This design was run with a modified .lib file in place of the original IHP SG13G2 PDK's. Gate delays, capacitances and power were changed (see the excerpt below), so these are not the results of the original IHP SG13G2. The PDK's .lef, .gds and wire RC files are unchanged.

## config.mk

```make
export PLATFORM = ihp-sg13g2
export DESIGN_NAME = dec_to_bin_seq
export DESIGN_NICKNAME = d
export VERILOG_FILES = /design/src/rtl/dec_bin_pkg.sv /design/src/rtl/bcd_digit_adj.sv /design/src/rtl/dec_to_bin_seq.sv
export SDC_FILE = /design/constraint.sdc
export NUM_CORES = 1
export LEC_CHECK = 0
export BUFFER_PORTS_ARGS = -buffer_cell sg13g2_buf_2
export CORE_UTILIZATION = 59
export CTS_CLUSTER_DIAMETER = 100
export DETAILED_ROUTE_END_ITERATION = 12
export GPL_ROUTABILITY_DRIVEN = 1
export GPL_TIMING_DRIVEN = 0
export LIB_FILES = /design/modified/sg13g2_stdcell_typ_1p20V_25C.lib
export PLACE_DENSITY = 0.93
export SLEW_MARGIN = 10
export SYNTH_ARGS = -nofsm -noshare
export SYNTH_HDL_FRONTEND = slang
export SYNTH_SLANG_ARGS = --single-unit
export TNS_END_PERCENT = 30
```

## constraint.sdc

```tcl
create_clock -name i_clk -period 1.71 [get_ports i_clk]
set_clock_uncertainty 0.15 [all_clocks]
set_input_delay 0.342 -clock i_clk [delete_from_list [all_inputs] [get_ports i_clk]]
set_output_delay 0.342 -clock i_clk [all_outputs]
set_load 0.03 [all_outputs]
```

## src/rtl/dec_bin_pkg.sv

```systemverilog
// Shared constants, state encoding and width helper for the BCD <-> binary converters.
package dec_bin_pkg;

    typedef enum logic [1:0] {
        IDLE  = 2'd0,
        SHIFT = 2'd1,
        DONE  = 2'd2
    } state_t;

    localparam logic [3:0] BCD_MAX    = 4'd9;
    localparam logic [3:0] ADJ_THRESH = 4'd8;
    localparam logic [3:0] ADJ_VAL    = 4'd3;

    // Smallest n with 2**n >= 10**digits: the minimum binary width for a digits-wide BCD value.
    function automatic int clog2_pow10(input int digits);
        longint p;
        int     n;
        p = 1;
        n = 0;
        for (int i = 0; i < digits; i++) p = p * 10;
        for (int i = 0; i < 64; i++) begin
            if ((longint'(1) << n) < p) n++;
        end
        return n;
    endfunction

endpackage

```

## src/rtl/bcd_digit_adj.sv

```systemverilog
// One BCD digit correction cell for reverse double-dabble: subtract 3 when the digit is >= 8.
module bcd_digit_adj
    import dec_bin_pkg::*;
(
    input  logic [3:0] i_d,
    output logic [3:0] o_d
);

    always_comb begin
        o_d = i_d;
        if (i_d >= ADJ_THRESH) o_d = i_d - ADJ_VAL;
    end

endmodule

```

## src/rtl/dec_to_bin_seq.sv

```systemverilog
// Sequential packed-BCD to unsigned binary converter, one reverse double-dabble step per clock.
// Handshake: o_valid rises with o_bin/o_err stable and holds until a rising edge sees i_ready=1.
module dec_to_bin_seq
    import dec_bin_pkg::*;
#(
    parameter int DIGITS = 2,
    parameter int BIN_W  = 7
) (
    input  logic                  i_clk,
    input  logic                  i_rst_n,
    input  logic                  i_start,
    input  logic [4*DIGITS-1:0]   i_bcd,
    input  logic                  i_ready,
    output logic                  o_busy,
    output logic                  o_valid,
    output logic                  o_err,
    output logic [BIN_W-1:0]      o_bin,
    output logic [1:0]            o_dbg_state
);

    localparam int BCD_W = 4 * DIGITS;
    localparam int WR_W  = BCD_W + BIN_W;
    localparam int CNT_W = $clog2(BIN_W + 1);

    state_t             state_q, state_d;
    logic [WR_W-1:0]    wr_q, wr_d;
    logic [CNT_W-1:0]   cnt_q, cnt_d;
    logic               valid_q, valid_d;
    logic               err_q, err_d;
    logic [BIN_W-1:0]   bin_q, bin_d;

    logic [WR_W-1:0]    shifted;
    logic [BCD_W-1:0]   adj_bcd;
    logic [WR_W-1:0]    wr_step;
    logic               digit_bad;

    assign shifted = wr_q >> 1;

    for (genvar g = 0; g < DIGITS; g++) begin : g_adj
        bcd_digit_adj u_adj (
            .i_d (shifted[BIN_W + 4*g +: 4]),
            .o_d (adj_bcd[4*g +: 4])
        );
    end

    assign wr_step = {adj_bcd, shifted[BIN_W-1:0]};

    always_comb begin
        digit_bad = 1'b0;
        for (int g = 0; g < DIGITS; g++) begin
            if (i_bcd[4*g +: 4] > BCD_MAX) digit_bad = 1'b1;
        end
    end

    always_comb begin
        state_d = state_q;
        wr_d    = wr_q;
        cnt_d   = cnt_q;
        valid_d = valid_q;
        err_d   = err_q;
        bin_d   = bin_q;
        case (state_q)
            IDLE: begin
                if (i_start) begin
                    if (digit_bad) begin
                        state_d = DONE;
                        valid_d = 1'b1;
                        err_d   = 1'b1;
                        bin_d   = '0;
                    end else begin
                        state_d = SHIFT;
                        wr_d    = {i_bcd, {BIN_W{1'b0}}};
                        cnt_d   = CNT_W'(BIN_W);
                        err_d   = 1'b0;
                    end
                end
            end
            SHIFT: begin
                wr_d  = wr_step;
                cnt_d = cnt_q - CNT_W'(1);
                // Last step: publish the bin field including this cycle's shift.
                if (cnt_q == CNT_W'(1)) begin
                    state_d = DONE;
                    valid_d = 1'b1;
                    bin_d   = wr_step[BIN_W-1:0];
                end
            end
            DONE: begin
                if (i_ready) begin
                    state_d = IDLE;
                    valid_d = 1'b0;
                end
            end
            default: state_d = IDLE;
        endcase
    end

    always_ff @(posedge i_clk or negedge i_rst_n) begin
        if (!i_rst_n) begin
            state_q <= IDLE;
            wr_q    <= '0;
            cnt_q   <= '0;
            valid_q <= 1'b0;
            err_q   <= 1'b0;
            bin_q   <= '0;
        end else begin
            state_q <= state_d;
            wr_q    <= wr_d;
            cnt_q   <= cnt_d;
            valid_q <= valid_d;
            err_q   <= err_d;
            bin_q   <= bin_d;
        end
    end

    // After the final shift every BCD digit must have drained to zero.
    always @(posedge i_clk) begin
        if (i_rst_n && state_q == SHIFT && cnt_q == CNT_W'(1)) begin
            assert (wr_step[WR_W-1:BIN_W] == '0);
            assert (BIN_W >= clog2_pow10(DIGITS));
        end
    end

    assign o_busy      = (state_q == SHIFT);
    assign o_valid     = valid_q;
    assign o_err       = err_q;
    assign o_bin       = bin_q;
    assign o_dbg_state = state_q;

endmodule

```

## ihp-sg13g2_excerpts/config.mk

```make
# Excerpt of ihp-sg13g2/config.mk
# A value set with ?= is a default, which the design's own settings replace.
export DONT_USE_CELLS += \
sg13g2_lgcp_1 \
sg13g2_sighold \
sg13g2_slgcp_1 \
sg13g2_dfrbp_2
export MIN_ROUTING_LAYER    ?= Metal2
export MAX_ROUTING_LAYER    ?= Metal5
```

## ihp-sg13g2_excerpts/tech.lef

```lef
# Excerpt of ihp-sg13g2/lef/sg13g2_tech.lef
LAYER Metal1
  TYPE ROUTING ;
  DIRECTION HORIZONTAL ;
  PITCH 0.42 ;
  WIDTH 0.16 ;
END Metal1
LAYER Metal2
  TYPE ROUTING ;
  DIRECTION VERTICAL ;
  PITCH 0.48 ;
  WIDTH 0.20 ;
END Metal2
LAYER Metal3
  TYPE ROUTING ;
  DIRECTION HORIZONTAL ;
  PITCH 0.42 ;
  WIDTH 0.20 ;
END Metal3
LAYER Metal4
  TYPE ROUTING ;
  DIRECTION VERTICAL ;
  PITCH 0.48 ;
  WIDTH 0.20 ;
END Metal4
LAYER Metal5
  TYPE ROUTING ;
  DIRECTION HORIZONTAL ;
  PITCH 0.42 ;
  WIDTH 0.20 ;
END Metal5
# Excerpt of ihp-sg13g2/lef/sg13g2_stdcell.lef
SITE CoreSite
  CLASS CORE ;
  SIZE 0.48 BY 3.78 ;
END CoreSite
```

## ihp-sg13g2_excerpts/setRC.tcl

```tcl
# Excerpt of ihp-sg13g2/setRC.tcl
# Resistance in kohm and capacitance in pF, per um of wire. Final timing uses extracted values instead.
set_layer_rc -layer Metal2 -resistance 2.53519E-03 -capacitance 1.69121E-04
set_layer_rc -layer Metal3 -resistance 1.54329E-03 -capacitance 1.82832E-04
set_layer_rc -layer Metal4 -resistance 6.31424E-04 -capacitance 1.66454E-04
set_layer_rc -layer Metal5 -resistance 6.84051E-04 -capacitance 8.57431E-05
set_wire_rc -signal -resistance 2.07259E-03 -capacitance 1.73072E-04
set_wire_rc -clock -resistance 2.48603E-03 -capacitance 1.44812E-04
```

## ihp-sg13g2_excerpts/modified/cells.lib

```liberty
/* modified .lib: these are not the original PDK's values */
/* Excerpt of the modified library that the flow read. It holds, for a selection of cell families,
   the type with the most total area after synthesis of the first run. Some cells of the worst setup
   path after synthesis of the first run are included. Some of that path's arcs have their delay
   table, with only the index points near the path's slews and loads. The other tables are samples,
   cut to their first index points. Everything else is left out. */
/* /design/modified/sg13g2_stdcell_typ_1p20V_25C.lib (modified) */
library (sg13g2_stdcell_typ_1p20V_25C) {
  delay_model : table_lookup;
  capacitive_load_unit (1,pf);
  leakage_power_unit : "1pW";
  time_unit : "1ns";
  voltage_unit : "1V";
  input_threshold_pct_fall : 50;
  input_threshold_pct_rise : 50;
  nom_voltage : 1.2;
  output_threshold_pct_fall : 50;
  output_threshold_pct_rise : 50;
  slew_lower_threshold_pct_fall : 20;
  slew_lower_threshold_pct_rise : 20;
  slew_upper_threshold_pct_fall : 80;
  slew_upper_threshold_pct_rise : 80;
  power_lut_template (POWER_7x7ds1) {
    variable_1 : input_transition_time;
    variable_2 : total_output_net_capacitance;
  }
  lu_table_template (TIMING_DELAY_7x7ds1) {
    variable_1 : input_net_transition;
    variable_2 : total_output_net_capacitance;
  }
  power_lut_template (passive_POWER_7x1ds1) {
    variable_1 : input_transition_time;
  }
  cell (sg13g2_a21o_1) {
    area : 12.7008;
    cell_leakage_power : 91.8117;
    pin (X) {
      direction : "output";
      function : "((A1*A2)+B1)";
      max_capacitance : 0.3;
      timing () {
        related_pin : "A1";
        timing_sense : positive_unate;
        timing_type : combinational;
        cell_rise (TIMING_DELAY_7x7ds1) {
          index_1 ("0.0186, 0.0966");
          index_2 ("0.001, 0.0234, 0.039");
          values ( \
            "0.0718841, 0.134799, 0.173971", \
            "0.103812, 0.166839, 0.205991" \
          );
        }
      }
      internal_power () {
        related_pin : "B1";
        rise_power (POWER_7x7ds1) {
          index_1 ("0.0186, 0.0966");
          index_2 ("0.001, 0.0234, 0.039");
          values ( \
            "0.00522002, 0.00556758, 0.00556878", \
            "0.00492266, 0.00521763, 0.00532963" \
          );
        }
      }
    }
    pin (A1) {
      direction : "input";
      capacitance : 0.00285346;
      rise_capacitance : 0.00284548;
      fall_capacitance : 0.00286145;
    }
    pin (A2) {
      direction : "input";
      capacitance : 0.00294771;
      rise_capacitance : 0.00299396;
      fall_capacitance : 0.00290144;
    }
    pin (B1) {
      direction : "input";
      capacitance : 0.00276321;
      rise_capacitance : 0.00283076;
      fall_capacitance : 0.00269568;
    }
  }
  cell (sg13g2_and2_1) {
    area : 9.072;
    cell_leakage_power : 78.4377;
    pin (X) {
      direction : "output";
      function : "(A*B)";
      max_capacitance : 0.3;
      timing () {
        related_pin : "A";
        timing_sense : positive_unate;
        timing_type : combinational;
        cell_rise (TIMING_DELAY_7x7ds1) {
          index_1 ("0.0186, 0.0966");
          index_2 ("0.001, 0.0234");
          values ( \
            "0.0629826, 0.128328", \
            "0.0935628, 0.159833" \
          );
        }
      }
    }
    pin (A) {
      direction : "input";
      capacitance : 0.00249171;
      rise_capacitance : 0.00249348;
      fall_capacitance : 0.00248993;
    }
    pin (B) {
      direction : "input";
      capacitance : 0.0024854;
      rise_capacitance : 0.00253771;
      fall_capacitance : 0.00243309;
    }
  }
  cell (sg13g2_buf_1) {
    area : 7.2576;
    cell_leakage_power : 50.7458;
    pin (X) {
      direction : "output";
      function : "A";
      max_capacitance : 0.3;
      timing () {
        related_pin : "A";
        timing_sense : positive_unate;
        timing_type : combinational;
        cell_rise (TIMING_DELAY_7x7ds1) {
          index_1 ("0.0966, 0.174, 0.3294");
          index_2 ("0.039, 0.0648");
          values ( \
            "0.140799, 0.193224", \
            "0.15647, 0.208984", \
            "0.179716, 0.231992" \
          );
        }
      }
    }
    pin (A) {
      direction : "input";
      capacitance : 0.0027387;
      rise_capacitance : 0.0027742;
      fall_capacitance : 0.0027032;
    }
  }
  cell (sg13g2_dfrbpq_1) {
    area : 48.9888;
    cell_leakage_power : 342.046;
    pin (Q) {
      direction : "output";
      function : "IQ";
      max_capacitance : 0.3;
      timing () {
        related_pin : "CLK";
        timing_sense : non_unate;
        timing_type : rising_edge;
        cell_rise (TIMING_DELAY_7x7ds1) {
          index_1 ("0.0186, 0.0966, 0.174");
          index_2 ("0.0234, 0.039, 0.0648, 0.108");
          values ( \
            "0.294669, 0.35228, 0.447867, 0.606858", \
            "0.345404, 0.403168, 0.498279, 0.657375", \
            "0.379383, 0.437132, 0.532229, 0.691275" \
          );
        }
      }
    }
    pin (CLK) {
      direction : "input";
      capacitance : 0.00246502;
      rise_capacitance : 0.00264272;
      fall_capacitance : 0.00225769;
      internal_power () {
        rise_power (passive_POWER_7x1ds1) {
          index_1 ("0.0186, 0.0966");
          values ( \
            "0.00773276, 0.00746235" \
          );
        }
      }
    }
    pin (D) {
      direction : "input";
      capacitance : 0.00126346;
      rise_capacitance : 0.00125448;
      fall_capacitance : 0.00127245;
    }
    pin (RESET_B) {
      direction : "input";
      capacitance : 0.00452713;
      rise_capacitance : 0.00453597;
      fall_capacitance : 0.00451976;
    }
    ff (IQ,IQN) {
      clear : "RESET_B'";
      clocked_on : "CLK";
      next_state : "D";
    }
  }
  cell (sg13g2_inv_1) {
    area : 5.4432;
    cell_leakage_power : 44.7323;
    pin (Y) {
      direction : "output";
      function : "!(A)";
      max_capacitance : 0.3;
    }
    pin (A) {
      direction : "input";
      capacitance : 0.00344094;
      rise_capacitance : 0.00350304;
      fall_capacitance : 0.00337885;
    }
  }
  cell (sg13g2_inv_2) {
    area : 7.2576;
    pin (Y) {
      direction : "output";
      function : "!(A)";
      max_capacitance : 0.6;
      timing () {
        related_pin : "A";
        timing_sense : negative_unate;
        timing_type : combinational;
        cell_rise (TIMING_DELAY_7x7ds1) {
          index_1 ("0.0966, 0.174, 0.3294");
          index_2 ("0.001, 0.0468");
          values ( \
            "0.0417427, 0.157128", \
            "0.0512449, 0.19853", \
            "0.0625881, 0.262988" \
          );
        }
      }
    }
    pin (A) {
      direction : "input";
      capacitance : 0.00680986;
      rise_capacitance : 0.00693168;
      fall_capacitance : 0.00668802;
    }
  }
  cell (sg13g2_mux2_1) {
    area : 18.144;
    cell_leakage_power : 157.657;
    pin (X) {
      direction : "output";
      function : "(!S*A0)+(S*A1)";
      max_capacitance : 0.3;
      timing () {
        related_pin : "A0";
        timing_sense : positive_unate;
        timing_type : combinational;
        cell_rise (TIMING_DELAY_7x7ds1) {
          index_1 ("0.0186, 0.0966, 0.174");
          index_2 ("0.001, 0.0234, 0.039");
          values ( \
            "0.0730967, 0.138437, 0.179507", \
            "0.105955, 0.171603, 0.212762", \
            "0.128315, 0.194789, 0.236081" \
          );
        }
      }
    }
    pin (A0) {
      direction : "input";
      capacitance : 0.00255811;
      rise_capacitance : 0.00259717;
      fall_capacitance : 0.00251903;
    }
    pin (A1) {
      direction : "input";
      capacitance : 0.00265384;
      rise_capacitance : 0.00269275;
      fall_capacitance : 0.00261493;
    }
    pin (S) {
      direction : "input";
      capacitance : 0.00464629;
      rise_capacitance : 0.00468886;
      fall_capacitance : 0.00460371;
    }
  }
  cell (sg13g2_nand2_1) {
    area : 7.2576;
    cell_leakage_power : 35.7481;
    pin (Y) {
      direction : "output";
      function : "!(A*B)";
      max_capacitance : 0.3;
    }
    pin (A) {
      direction : "input";
      capacitance : 0.00317452;
      rise_capacitance : 0.0032204;
      fall_capacitance : 0.00312864;
    }
    pin (B) {
      direction : "input";
      capacitance : 0.00327593;
      rise_capacitance : 0.00340563;
      fall_capacitance : 0.00314622;
    }
  }
  cell (sg13g2_nand2b_1) {
    area : 9.072;
    pin (Y) {
      direction : "output";
      function : "!(!A_N*B)";
      max_capacitance : 0.3;
      timing () {
        related_pin : "B";
        timing_sense : negative_unate;
        timing_type : combinational;
        cell_fall (TIMING_DELAY_7x7ds1) {
          index_1 ("0.0966, 0.174, 0.3294");
          index_2 ("0.001, 0.0234");
          values ( \
            "0.0648392, 0.178044", \
            "0.0799515, 0.210761", \
            "0.0996479, 0.264756" \
          );
        }
      }
    }
    pin (A_N) {
      direction : "input";
      capacitance : 0.0024664;
      rise_capacitance : 0.00249931;
      fall_capacitance : 0.00243349;
    }
    pin (B) {
      direction : "input";
      capacitance : 0.00332791;
      rise_capacitance : 0.00345808;
      fall_capacitance : 0.00319774;
    }
  }
  cell (sg13g2_nor3_1) {
    area : 9.072;
    cell_leakage_power : 58.0013;
    pin (Y) {
      direction : "output";
      function : "!(A+B+C)";
      max_capacitance : 0.3;
      timing () {
        related_pin : "A";
        timing_sense : negative_unate;
        timing_type : combinational;
        cell_rise (TIMING_DELAY_7x7ds1) {
          index_1 ("0.0186, 0.0966, 0.174");
          index_2 ("0.001, 0.0234, 0.039");
          values ( \
            "0.0621809, 0.223238, 0.333835", \
            "0.0828954, 0.245417, 0.356361", \
            "0.0954755, 0.262993, 0.374111" \
          );
        }
      }
    }
    pin (A) {
      direction : "input";
      capacitance : 0.0030712;
      rise_capacitance : 0.00302953;
      fall_capacitance : 0.00311286;
    }
    pin (B) {
      direction : "input";
      capacitance : 0.00308271;
      rise_capacitance : 0.0030729;
      fall_capacitance : 0.00309252;
    }
    pin (C) {
      direction : "input";
      capacitance : 0.00295674;
      rise_capacitance : 0.0030357;
      fall_capacitance : 0.00287777;
    }
  }
  cell (sg13g2_o21ai_1) {
    area : 9.072;
    cell_leakage_power : 55.7216;
    pin (Y) {
      direction : "output";
      function : "!((A1+A2)*B1)";
      max_capacitance : 0.3;
      timing () {
        related_pin : "A1";
        timing_sense : negative_unate;
        timing_type : combinational;
        cell_rise (TIMING_DELAY_7x7ds1) {
          index_1 ("0.0186, 0.0966");
          index_2 ("0.001, 0.0234");
          values ( \
            "0.0775361, 0.259407", \
            "0.110604, 0.296997" \
          );
        }
      }
      internal_power () {
        related_pin : "B1";
        rise_power (POWER_7x7ds1) {
          index_1 ("0.0186, 0.0966, 0.174");
          index_2 ("0.001, 0.0234");
          values ( \
            "0.00148448, 0.00193465", \
            "0.00135005, 0.00172776", \
            "0.00148002, 0.00160096" \
          );
        }
      }
    }
    pin (A1) {
      direction : "input";
      capacitance : 0.00364127;
      rise_capacitance : 0.00374131;
      fall_capacitance : 0.00354123;
    }
    pin (A2) {
      direction : "input";
      capacitance : 0.00360785;
      rise_capacitance : 0.00380974;
      fall_capacitance : 0.00340595;
    }
    pin (B1) {
      direction : "input";
      capacitance : 0.0034664;
      rise_capacitance : 0.00356359;
      fall_capacitance : 0.00336921;
    }
  }
  cell (sg13g2_xor2_1) {
    area : 14.5152;
    cell_leakage_power : 136.765;
    pin (X) {
      direction : "output";
      function : "(A^B)";
      max_capacitance : 0.3;
      timing () {
        related_pin : "A";
        timing_sense : non_unate;
        timing_type : combinational;
        cell_rise (TIMING_DELAY_7x7ds1) {
          index_1 ("0.0186, 0.0966, 0.174");
          index_2 ("0.001, 0.0234, 0.039");
          values ( \
            "0.0763441, 0.247867, 0.365343", \
            "0.113541, 0.290897, 0.408755", \
            "0.136305, 0.327119, 0.445964" \
          );
        }
      }
    }
    pin (A) {
      direction : "input";
      capacitance : 0.00700923;
      rise_capacitance : 0.00709265;
      fall_capacitance : 0.00692579;
    }
    pin (B) {
      direction : "input";
      capacitance : 0.00626544;
      rise_capacitance : 0.00636446;
      fall_capacitance : 0.00616643;
    }
  }
}
```

# results with the modified .lib
## Use of the excerpt's cells after synthesis of the first run

Instances and area:

| cell | count | total area (µm²) |
|---|---|---|
| dfrbpq_1 | 28 | 1371.7 |
| a21o_1 | 14 | 177.8 |
| o21ai_1 | 14 | 127.0 |
| and2_1 | 13 | 117.9 |
| nand2_1 | 15 | 108.9 |
| inv_1 | 8 | 43.5 |
| xor2_1 | 2 | 29.0 |
| nand2b_1 | 3 | 27.2 |
| nor3_1 | 3 | 27.2 |
| buf_1 | 3 | 21.8 |
| mux2_1 | 1 | 18.1 |
| inv_2 | 1 | 7.3 |
| types not in the excerpt (11) | 32 | 324.5 |
| all cells | 137 | 2402.0 |

## Worst setup path after synthesis of the first run, arc by arc

Ideal clock, no wire load.

| launch | value |
|---|---|
| path type | reg2out |
| clock arrival at the launching flip-flop | 0.0000 ns |

Arcs:

| cell | arc | edge in and out | input transition (ns) | load capacitance (pF) | arc delay (ns) |
|---|---|---|---|---|---|
| dfrbpq_1 | CLK to Q | rise to rise | 0.0000 | 0.0443 | 0.3597 |
| nand2b_1 | B to Y | rise to fall | 0.2483 | 0.0219 | 0.2268 |
| inv_2 | A to Y | fall to rise | 0.1714 | 0.0264 | 0.1319 |
| buf_1 | A to X | rise to rise | 0.1066 | 0.0590 | 0.1836 |

| at the end point | value |
|---|---|
| arrival time | 0.9020 ns |
| required time | 1.2180 ns |
| path slack | 0.3160 ns |

# results with the modified .lib
==> results of run 1 <==
## power by group
| group | internal, mW | total [mW] | switching (mW) |
|---|---|---|---|
| Combinational | 0.204 | 0.532 | 0.328 |
| Clock | 0.0473 | 0.167 | 0.120 |
| Sequential | 0.843 | 0.973 | 0.130 |
## worst register-to-register path, stage delays in order (launching register included)
cell	delay, ns
dfrbpq_1	0.32
nand2b_1	0.17
buf_1	0.11
nor3_2	0.11
buf_1	0.08
buf_1	0.12
inv_1	0.08
o21ai_1	0.06
## registers in the layout, indices dropped and copies added (netlist names)
name,cells
cnt_q,3
o_bin,7
o_valid,1
wr_q,14
o_dbg_state,2
o_err,1
## area by class of cell
type | instances | area, um2 | area share (%)
repair buffers | 32 | 274 | 10.1
flip-flops and latches | 28 | 1370 | 50.4
clock buffers | 5 | 45.4 | 1.67
plain buffers | 5 | 45.4 | 1.67
multi-input cells | 95 | 934 | 34.3
inverters | 9 | 50.8 | 1.87
## per-layer routing
metal	global-route usage, %	vias up	wire, um
Metal1	-	563	-
Metal2	17.2	484	2220
Metal3	8.70	35	1600
Metal4	0.770	0	210
Metal5	0	-	0
## what timing repair did
item / 4_1_cts / 5_1_grt
resized for setup: 0 / 1
setup buffers: 1 / 0
setup endpoints to repair: 1 / 1
## Yosys cell counts
master    instances
dfrbpq_1         28
nor2b_1           2
a21o_1           14
inv_2             1
nor3_2            1
nand2b_1          3
nand3_1           4
inv_1             8
nand2_1          15
buf_4             1
xor2_1            2
a21oi_1          12
nor2_1            1
nor3_1            3
buf_2             1
and2_1           13
a22oi_1           7
and3_1            1
buf_1             3
o21ai_1          14
nor2_2            1
mux2_1            1
xnor2_1           1
## worst paths after layout
kind,from,end,slack (ns),cells past startpoint
setup / recovery,o_dbg_state[0],o_busy,0.12,5
hold / removal,i_bcd[7],wr_q[14],0.22,3
setup reg to reg,o_dbg_state[0],o_dbg_state[1],0.32,7
hold reg to reg,o_bin[4],o_bin[4],0.23,1
max in group asynchronous,i_rst_n,o_bin[2],0.65,4
min in group asynchronous,i_rst_n,wr_q[6],0.37,2
## through the flow
stage	setup slack [ns]	hold WS [ns]
2_1_floorplan	0.316	0.190
3_5_place_dp	0.158	0.213
3_3_place_gp	0.263	0.204
5_1_grt	0.0193	0.220
4_1_cts	0.102	0.214
6_report	0.124	0.219
## kinds of logic after synthesis
logic type / count (synthesis) / synth area share (%)
compound gates: 47 / 20.4
xor+xnor: 3 / 1.81
buf+inv: 14 / 4.00
flops: 28 / 57.1
mux: 1 / 0.755
simple gates: 44 / 15.9
==> metrics.txt, run 1 <==
CP most frequent cell buf_1; CTS tree done; CP max stage cell dfrbpq_1; Core Box Area 3830 um2; FMAX 630 MHz; average cell area after synthesis 17.5 um2; detailed-route DRC error count 0; Crit Path Category register to primary output; pin count of the biggest net entering global routing 9; post-layout util 71.1%; Die Y 98.8 um; latest clock arrival within the worst-skew pair 0.15 ns; share of layout cells above drive strength 1 19.5%; Final #Nets 188; DP Cell Count 168; cell count after synthesis 137; Detail Placement HPWL 3160 um; area share of the largest cell type after synthesis 57.1%; startpoint class of the critical path register; Worst slew margin 88.2%; commonest cells after routing, fill and taps aside buf_2, dfrbpq_1, nand2_1; Synth Register Bits 28; maxcap violations 0; mapped cell area 2400 um2; drt via density 6.22; Hold WC Path Type input port to register; Finished Layout Cells 174; Tot GR Track Use 6.36%; full die area 9760 um2; CTS Buffer Depth 2; cts bufs inserted 5; PD cells 614 nW/um2; CP max FO 8; TNS Setup 0 ns; root buffer cell buf_2; post-placement cell area 2670 um2; Clock transition at path regs 0.05 ns; crit-path max cell delay 0.32 ns; DR iter-0 viols 60; Leak 48.6 nW; PortBufs 23; P&R area growth vs syn 13.4%; Yosys top cell by area dfrbpq_1; Overflow after GRT 0; vias in the first global route 1076; Crit path buffers/inverters 4; CP Cell Sequence nand2b_1 > inv_2 > buf_1 > buf_1 > buf_2; Max VDD drop 12.1 mV; syn_nets 149; Hold Buf Count CTS 0; via count 1082; Routed wire per std cell 23.2 um; DRT Wirelength 4030 um; first-pass GRT wire length 6700 um; Yosys cell types 23; Final period util 92.8%; ANT nets after route 0; top cells by area, synth dfrbpq_1, a21o_1, o21ai_1; row cnt 16; initial antenna violation count 0; Tap Cells 0; status finished, final reports clean; Tmin final 1.59 ns; Final Cell Area 2720 um2; # setup viols final 0; Worst-Margin Slew 0.295 ns; routability cong. 0.450; Initial Util 62.7%; Ys Warns 1; total power 1.67 mW; diode count 0; most common cell after layout, fill and taps aside buf_2; crit path DAT 1.09 ns; CP delay by family, top buffers and inverters; clock sink count 28; # fillers 173; First-pass DRT Iterations 5; fin. max-slew vios 0; share of synthesized area occupied by flip-flops and latches 57.1%; H-Tree Depth 2; max-fanout violation count 0; Critical Path End Type primary output; final hold violations 0; WP data required 1.22 ns; # IOs 24; RSZ-0062 raised after global routing false; chip width 98.8 um
No activity file was read; power rests on OpenSTA's default activity.
==> inputs of run 2 (changes only) <==
--- a/config.mk
+++ b/config.mk
@@ -5,6 +5,7 @@
 export SDC_FILE = /design/constraint.sdc
 export NUM_CORES = 1
 export LEC_CHECK = 0
+export ABC_AREA = 1
 export BUFFER_PORTS_ARGS = -buffer_cell sg13g2_buf_2
 export CORE_UTILIZATION = 59
 export CTS_CLUSTER_DIAMETER = 100
# results with the modified .lib
==> metrics.txt, run 2 <==
status finished, final reports clean; H-Tree Depth 2; Clock transition at path regs 0.05 ns; startpoint class of the critical path register; top cells by count, synth nor2_1, dfrbpq_1, a21oi_1; RSZ-0062 raised after global routing false; root buffer cell buf_2; Reg area 1370 um2; clock sink count 28; first-pass GRT wire length 7080 um; Switching Power 0.798 mW; # IOs 24; Synth Register Bits 28; CP most frequent cell buf_1; ANT nets after route 0; Int Power 1.22 mW; Tot GR Track Use 6.64%; hold slack 0.210 ns; Worst slew margin 92.9%; Critical Path End Type register; Overflow after GRT 0; chip width 99.7 um; Routed wire per std cell 21.6 um; drt via density 5.85; clock power share 8.4%; WP data required 1.53 ns; commonest cells after routing, fill and taps aside nor2_1, buf_2, dfrbpq_1; maxcap violations 0; ys flop type dfrbpq_1; TNS Setup 0 ns; row cnt 16; CP max FO 8; area share of the largest cell type after synthesis 55.6%; Final #Nets 212; Metal3 WL 1780 um; average cell area after synthesis 15.4 um2; Crit path buffers/inverters 5; Worst-Margin Slew 0.178 ns; initial antenna violation count 0; crit-path max cell delay 0.35 ns; PortBufs 23; count leader, synth nor2_1; Final WS setup 0.263 ns; max-fanout violation count 0; PD cells 721 nW/um2; via count 1158; Post-CTS Repair Setup Buffers 0; CTS Buffer Depth 2; vias in the first global route 1171; Hold WC Path Type register to register; full die area 9930 um2; pin count of the biggest net entering global routing 9; Detail Placement HPWL 3390 um; FMAX 691 MHz; Max VDD drop 4.19 mV; Place WS 0.301 ns; Ys Warns 1; crit path DAT 1.27 ns; mapped cell area 2470 um2; number of flip-flops in the largest register 14; fin. max-slew vios 0; CP Cell Sequence inv_4 > nand2_2 > buf_2 > buf_1 > buf_1 > buf_1 > nand3_1 > o21ai_1; Biggest register wr_q; diode count 0; Core Box Area 3890 um2; top cells by area, synth dfrbpq_1, nor2_1, a21oi_1; Post-CTS Resized 0; syn_nets 172; Yosys cell types 22; Leak 46.6 nW; share of synthesized area occupied by flip-flops and latches 55.6%; DRT Wirelength 4280 um; DR iter-0 viols 95; P&R area growth vs syn 13.2%; CP delay by family, top buffers and inverters; cts bufs inserted 5; # fillers 189; Initial Util 63.4%; share of layout cells above drive strength 1 21.7%; Die Y 99.7 um; # setup viols final 0; Tmin final 1.45 ns; Yosys top cell by area dfrbpq_1; CTS tree done; Final period util 84.6%; detailed-route DRC error count 0; Seq pwr share 51.3%; final hold violations 0; cell count after synthesis 160; routability cong. 0.477; Switching Share 39.6%; First-pass DRT Iterations 4; Metal2 WL 2300 um; most common cell after layout, fill and taps aside nor2_1; latest clock arrival within the worst-skew pair 0.15 ns; Hold Buf Count CTS 0; Comb power frac 40.4%; multi-input logic area 922 um2; CP max stage cell dfrbpq_1; Tap Cells 0; Crit Path Category register to register; Metal4 Wirelength 197 um; total power 2.01 mW
run 2: worst reg2reg max path: stages, from the launching register on:
cell and delay (ns):
dfrbpq_1 0.35, inv_4 0.07, nand2_2 0.07, buf_2 0.08, buf_1 0.13, buf_1 0.10, buf_1 0.13, nand3_1 0.13
o21ai_1 0.07
run 2: cell type report:
| cell class | instances | share of cell area [%] |
|---|---|---|
| buffer | 3 | 1.10 |
| clock buffer | 5 | 1.62 |
| inverter | 21 | 5.13 |
| multi-input combinational | 108 | 33.0 |
| sequential | 28 | 49.1 |
| timing repair buffer | 33 | 10.1 |
run 2: layer usage:
metal	global-route usage, %	part of all wire [%]	vias up
Metal1	-	-	606
Metal2	18.0	54	513
Metal3	9.20	42	39
Metal4	0.551	4.6	0
Metal5	0	0	-
run 2: logic make-up after synthesis:
group | after synthesis | share of synthesized area, %
compound gates | 27 | 10.4
xor+xnor | 2 | 1.18
buf+inv | 24 | 7.06
flops | 28 | 55.6
simple gates | 79 | 25.7
run 2: final timing paths:
| check | start | end | slack, ns | cells past startpoint |
|---|---|---|---|---|
| max in group asynchronous | i_rst_n | o_bin[1] | 0.72 | 4 |
| min | o_bin[1] | o_bin[1] | 0.21 | 2 |
| min in group asynchronous | i_rst_n | o_bin[6] | 0.31 | 2 |
| max | o_dbg_state[1] | wr_q[14] | 0.26 | 8 |
| min reg2reg | o_bin[1] | o_bin[1] | 0.21 | 2 |
| max reg2reg | o_dbg_state[1] | wr_q[14] | 0.26 | 8 |
run 2: power by group through the flow:
stage | Clock (mW) | Combinational, mW | Sequential (mW)
floorplan | 0 | 0.454 | 1.13
global placement | 0 | 0.738 | 1.03
detailed placement | 0 | 0.806 | 1.04
CTS | 0.171 | 0.815 | 1.03
global route | 0.189 | 0.911 | 1.06
finish | 0.168 | 0.813 | 1.03
run 2: stage by stage:
step                area [um2]  instances  utilization [%]
detailed placement        2750        193             70.7
CTS                       2790        198             71.8
global route              2790        198             71.8
floorplan                 2470        160                -
finish                    2790        198             71.8
global placement          2680        183             68.8
==> inputs of run 3 (changes only) <==
--- a/config.mk
+++ b/config.mk
@@ -7,13 +7,13 @@
 export LEC_CHECK = 0
 export ABC_AREA = 1
 export BUFFER_PORTS_ARGS = -buffer_cell sg13g2_buf_2
-export CORE_UTILIZATION = 59
+export CORE_UTILIZATION = 50
 export CTS_CLUSTER_DIAMETER = 100
 export DETAILED_ROUTE_END_ITERATION = 12
 export GPL_ROUTABILITY_DRIVEN = 1
 export GPL_TIMING_DRIVEN = 0
 export LIB_FILES = /design/modified/sg13g2_stdcell_typ_1p20V_25C.lib
-export PLACE_DENSITY = 0.93
+export PLACE_DENSITY = 0.85
 export SLEW_MARGIN = 10
 export SYNTH_ARGS = -nofsm -noshare
 export SYNTH_HDL_FRONTEND = slang
==> constraint.sdc (replaced) <==
create_clock -name i_clk -period 1.3 [get_ports i_clk]
set_clock_uncertainty 0.15 [all_clocks]
set_input_delay 0.26 -clock i_clk [delete_from_list [all_inputs] [get_ports i_clk]]
set_output_delay 0.26 -clock i_clk [all_outputs]
set_load 0.03 [all_outputs]
# results with the modified .lib
==> metrics.txt, run 3 (synthesized netlist as in run 2, its figures left out) <==
status finished, final reports clean; # IOs 24; CP most frequent cell nor2_1; CP max stage cell dfrbpq_2; # setup viols final 0; DRT Wirelength 4440 um; Crit Path Category register to register; Hold WC Path Type input port to register; Tap Cells 0; Final WS setup 0.0812 ns; CTS Buffer Depth 2; PD cells 957 nW/um2; Worst Hold Path Cells 3; Overflow after GRT 0; Int Power 1.69 mW; Critical Path End Type register; hold slack 0.151 ns; H-Tree Depth 2; WP data required 1.14 ns; drt via density 5.75; Die Y 105 um; TNS Setup 0 ns; Worst-Margin Slew 0.156 ns; Routed wire per std cell 21.7 um; pin count of the biggest net entering global routing 9; RSZ-0062 raised after global routing false; Leak 73.0 nW; vias in the first global route 1219; share of layout cells above drive strength 1 26.5%; via count 1174; Biggest register wr_q; fin. max-slew vios 0; final hold violations 0; Hold Buf Count CTS 0; max-fanout violation count 0; Crit path buffers/inverters 3; Tmin final 1.22 ns; CP max FO 8; diode count 0; commonest cells after routing, fill and taps aside nor2_1, buf_2, dfrbpq_1; ANT nets after route 0; FMAX 820 MHz; First-pass DRT Iterations 4; chip width 105 um; worst r2r path cells 9; Switching Power 1.08 mW; startpoint class of the critical path register; Comb power frac 40.5%; maxcap violations 0; clock sink count 28; row cnt 18; Initial Util 52.1%; cts bufs inserted 5; number of flip-flops in the largest register 14; initial antenna violation count 0; DR iter-0 viols 51; CTS tree done; WP depth 9; Tot GR Track Use 6.03%; latest clock arrival within the worst-skew pair 0.14 ns; total power 2.77 mW; # fillers 251; root buffer cell buf_4; Switching Share 38.9%; Clock transition at path regs 0.04 ns; Detail Placement HPWL 3320 um; Place WS -0.0783 ns; Worst slew margin 93.8%; Core Box Area 4740 um2; clock power share 10.4%; P&R area growth vs syn 17.4%; post-layout util 61.2%; detailed-route DRC error count 0; Max VDD drop 9.92 mV; most common cell after layout, fill and taps aside nor2_1; Final period util 93.8%; CP Cell Sequence nor2_1 > inv_1 > nor2_1 > nor2_2 > nand2_2 > buf_2 > inv_4 > nor2_1 > nor2_1; first-pass GRT wire length 7150 um; crit-path max cell delay 0.29 ns; routability cong. 0.475; Final #Nets 218; PortBufs 23; Seq pwr share 49.2%; crit path DAT 1.06 ns; CP delay by family, top simple AND/OR/NAND/NOR gates; full die area 11100 um2
==> run 3: cell count changes in the layout (fill, tap and decap cells not counted), sizes merged <==
cell / delta
buf: +6
==> run 3: metrics by stage <==
| step | cells | cell area (um2) |
|---|---|---|
| after floorplan | 160 | 2470 |
| after global placement | 183 | 2680 |
| after detailed placement | 192 | 2740 |
| after CTS | 198 | 2830 |
| after global routing | 204 | 2900 |
| final | 204 | 2900 |
==> run 3: timing repair <==
| action | 4_1_cts | 5_1_grt |
|---|---|---|
| pin swaps | 0 | 2 |
| setup buffers | 1 | 6 |
| gates resized for setup | 3 | 8 |
| endpoints found under the setup margin | 18 | 18 |
==> run 3: tightest hold or removal path: cells and delay by family <==
family | cells | cell delay (ns)
compound gates | 1 | 0.05
buf+inv | 1 | 0.04
simple gates | 1 | 0.04
==> run 3: path summary, 6_finish.rpt <==
kind	from	end	slack, ns
worst max register to register	o_dbg_state[0]	o_bin[1]	0.08
worst min register to register	o_bin[3]	o_bin[3]	0.20
worst min-delay path	i_bcd[7]	wr_q[14]	0.15
max in group asynchronous	i_rst_n	o_bin[3]	0.46
worst max-delay path	o_dbg_state[0]	o_bin[1]	0.08
min in group asynchronous	i_rst_n	o_dbg_state[0]	0.30
==> run 3: layout make-up <==
type	count	area (um2)	share of cell area, %
flip-flops and latches	28	1380	47.5
inverters	21	143	4.95
repair buffers	39	341	11.8
clock buffers	5	72.6	2.50
plain buffers	3	30.8	1.06
multi-input cells	108	933	32.2
==> run 3: metal layers <==
layer   GRT usage, %  routed length [um]  vias up
Metal1             -                   -      615
Metal5             0                   0        -
Metal2          15.4                2440      522
Metal4             0                 167        0
Metal3          9.44                1830       37
==> run 3: power by group through the flow <==
stage | registers (mW) | clock network (mW) | logic (mW)
after floorplan | 1.48 | 0 | 0.597
after global placement | 1.35 | 0 | 0.977
after detailed placement | 1.37 | 0 | 1.06
after CTS | 1.36 | 0.295 | 1.08
after global routing | 1.39 | 0.324 | 1.26
final | 1.36 | 0.288 | 1.12
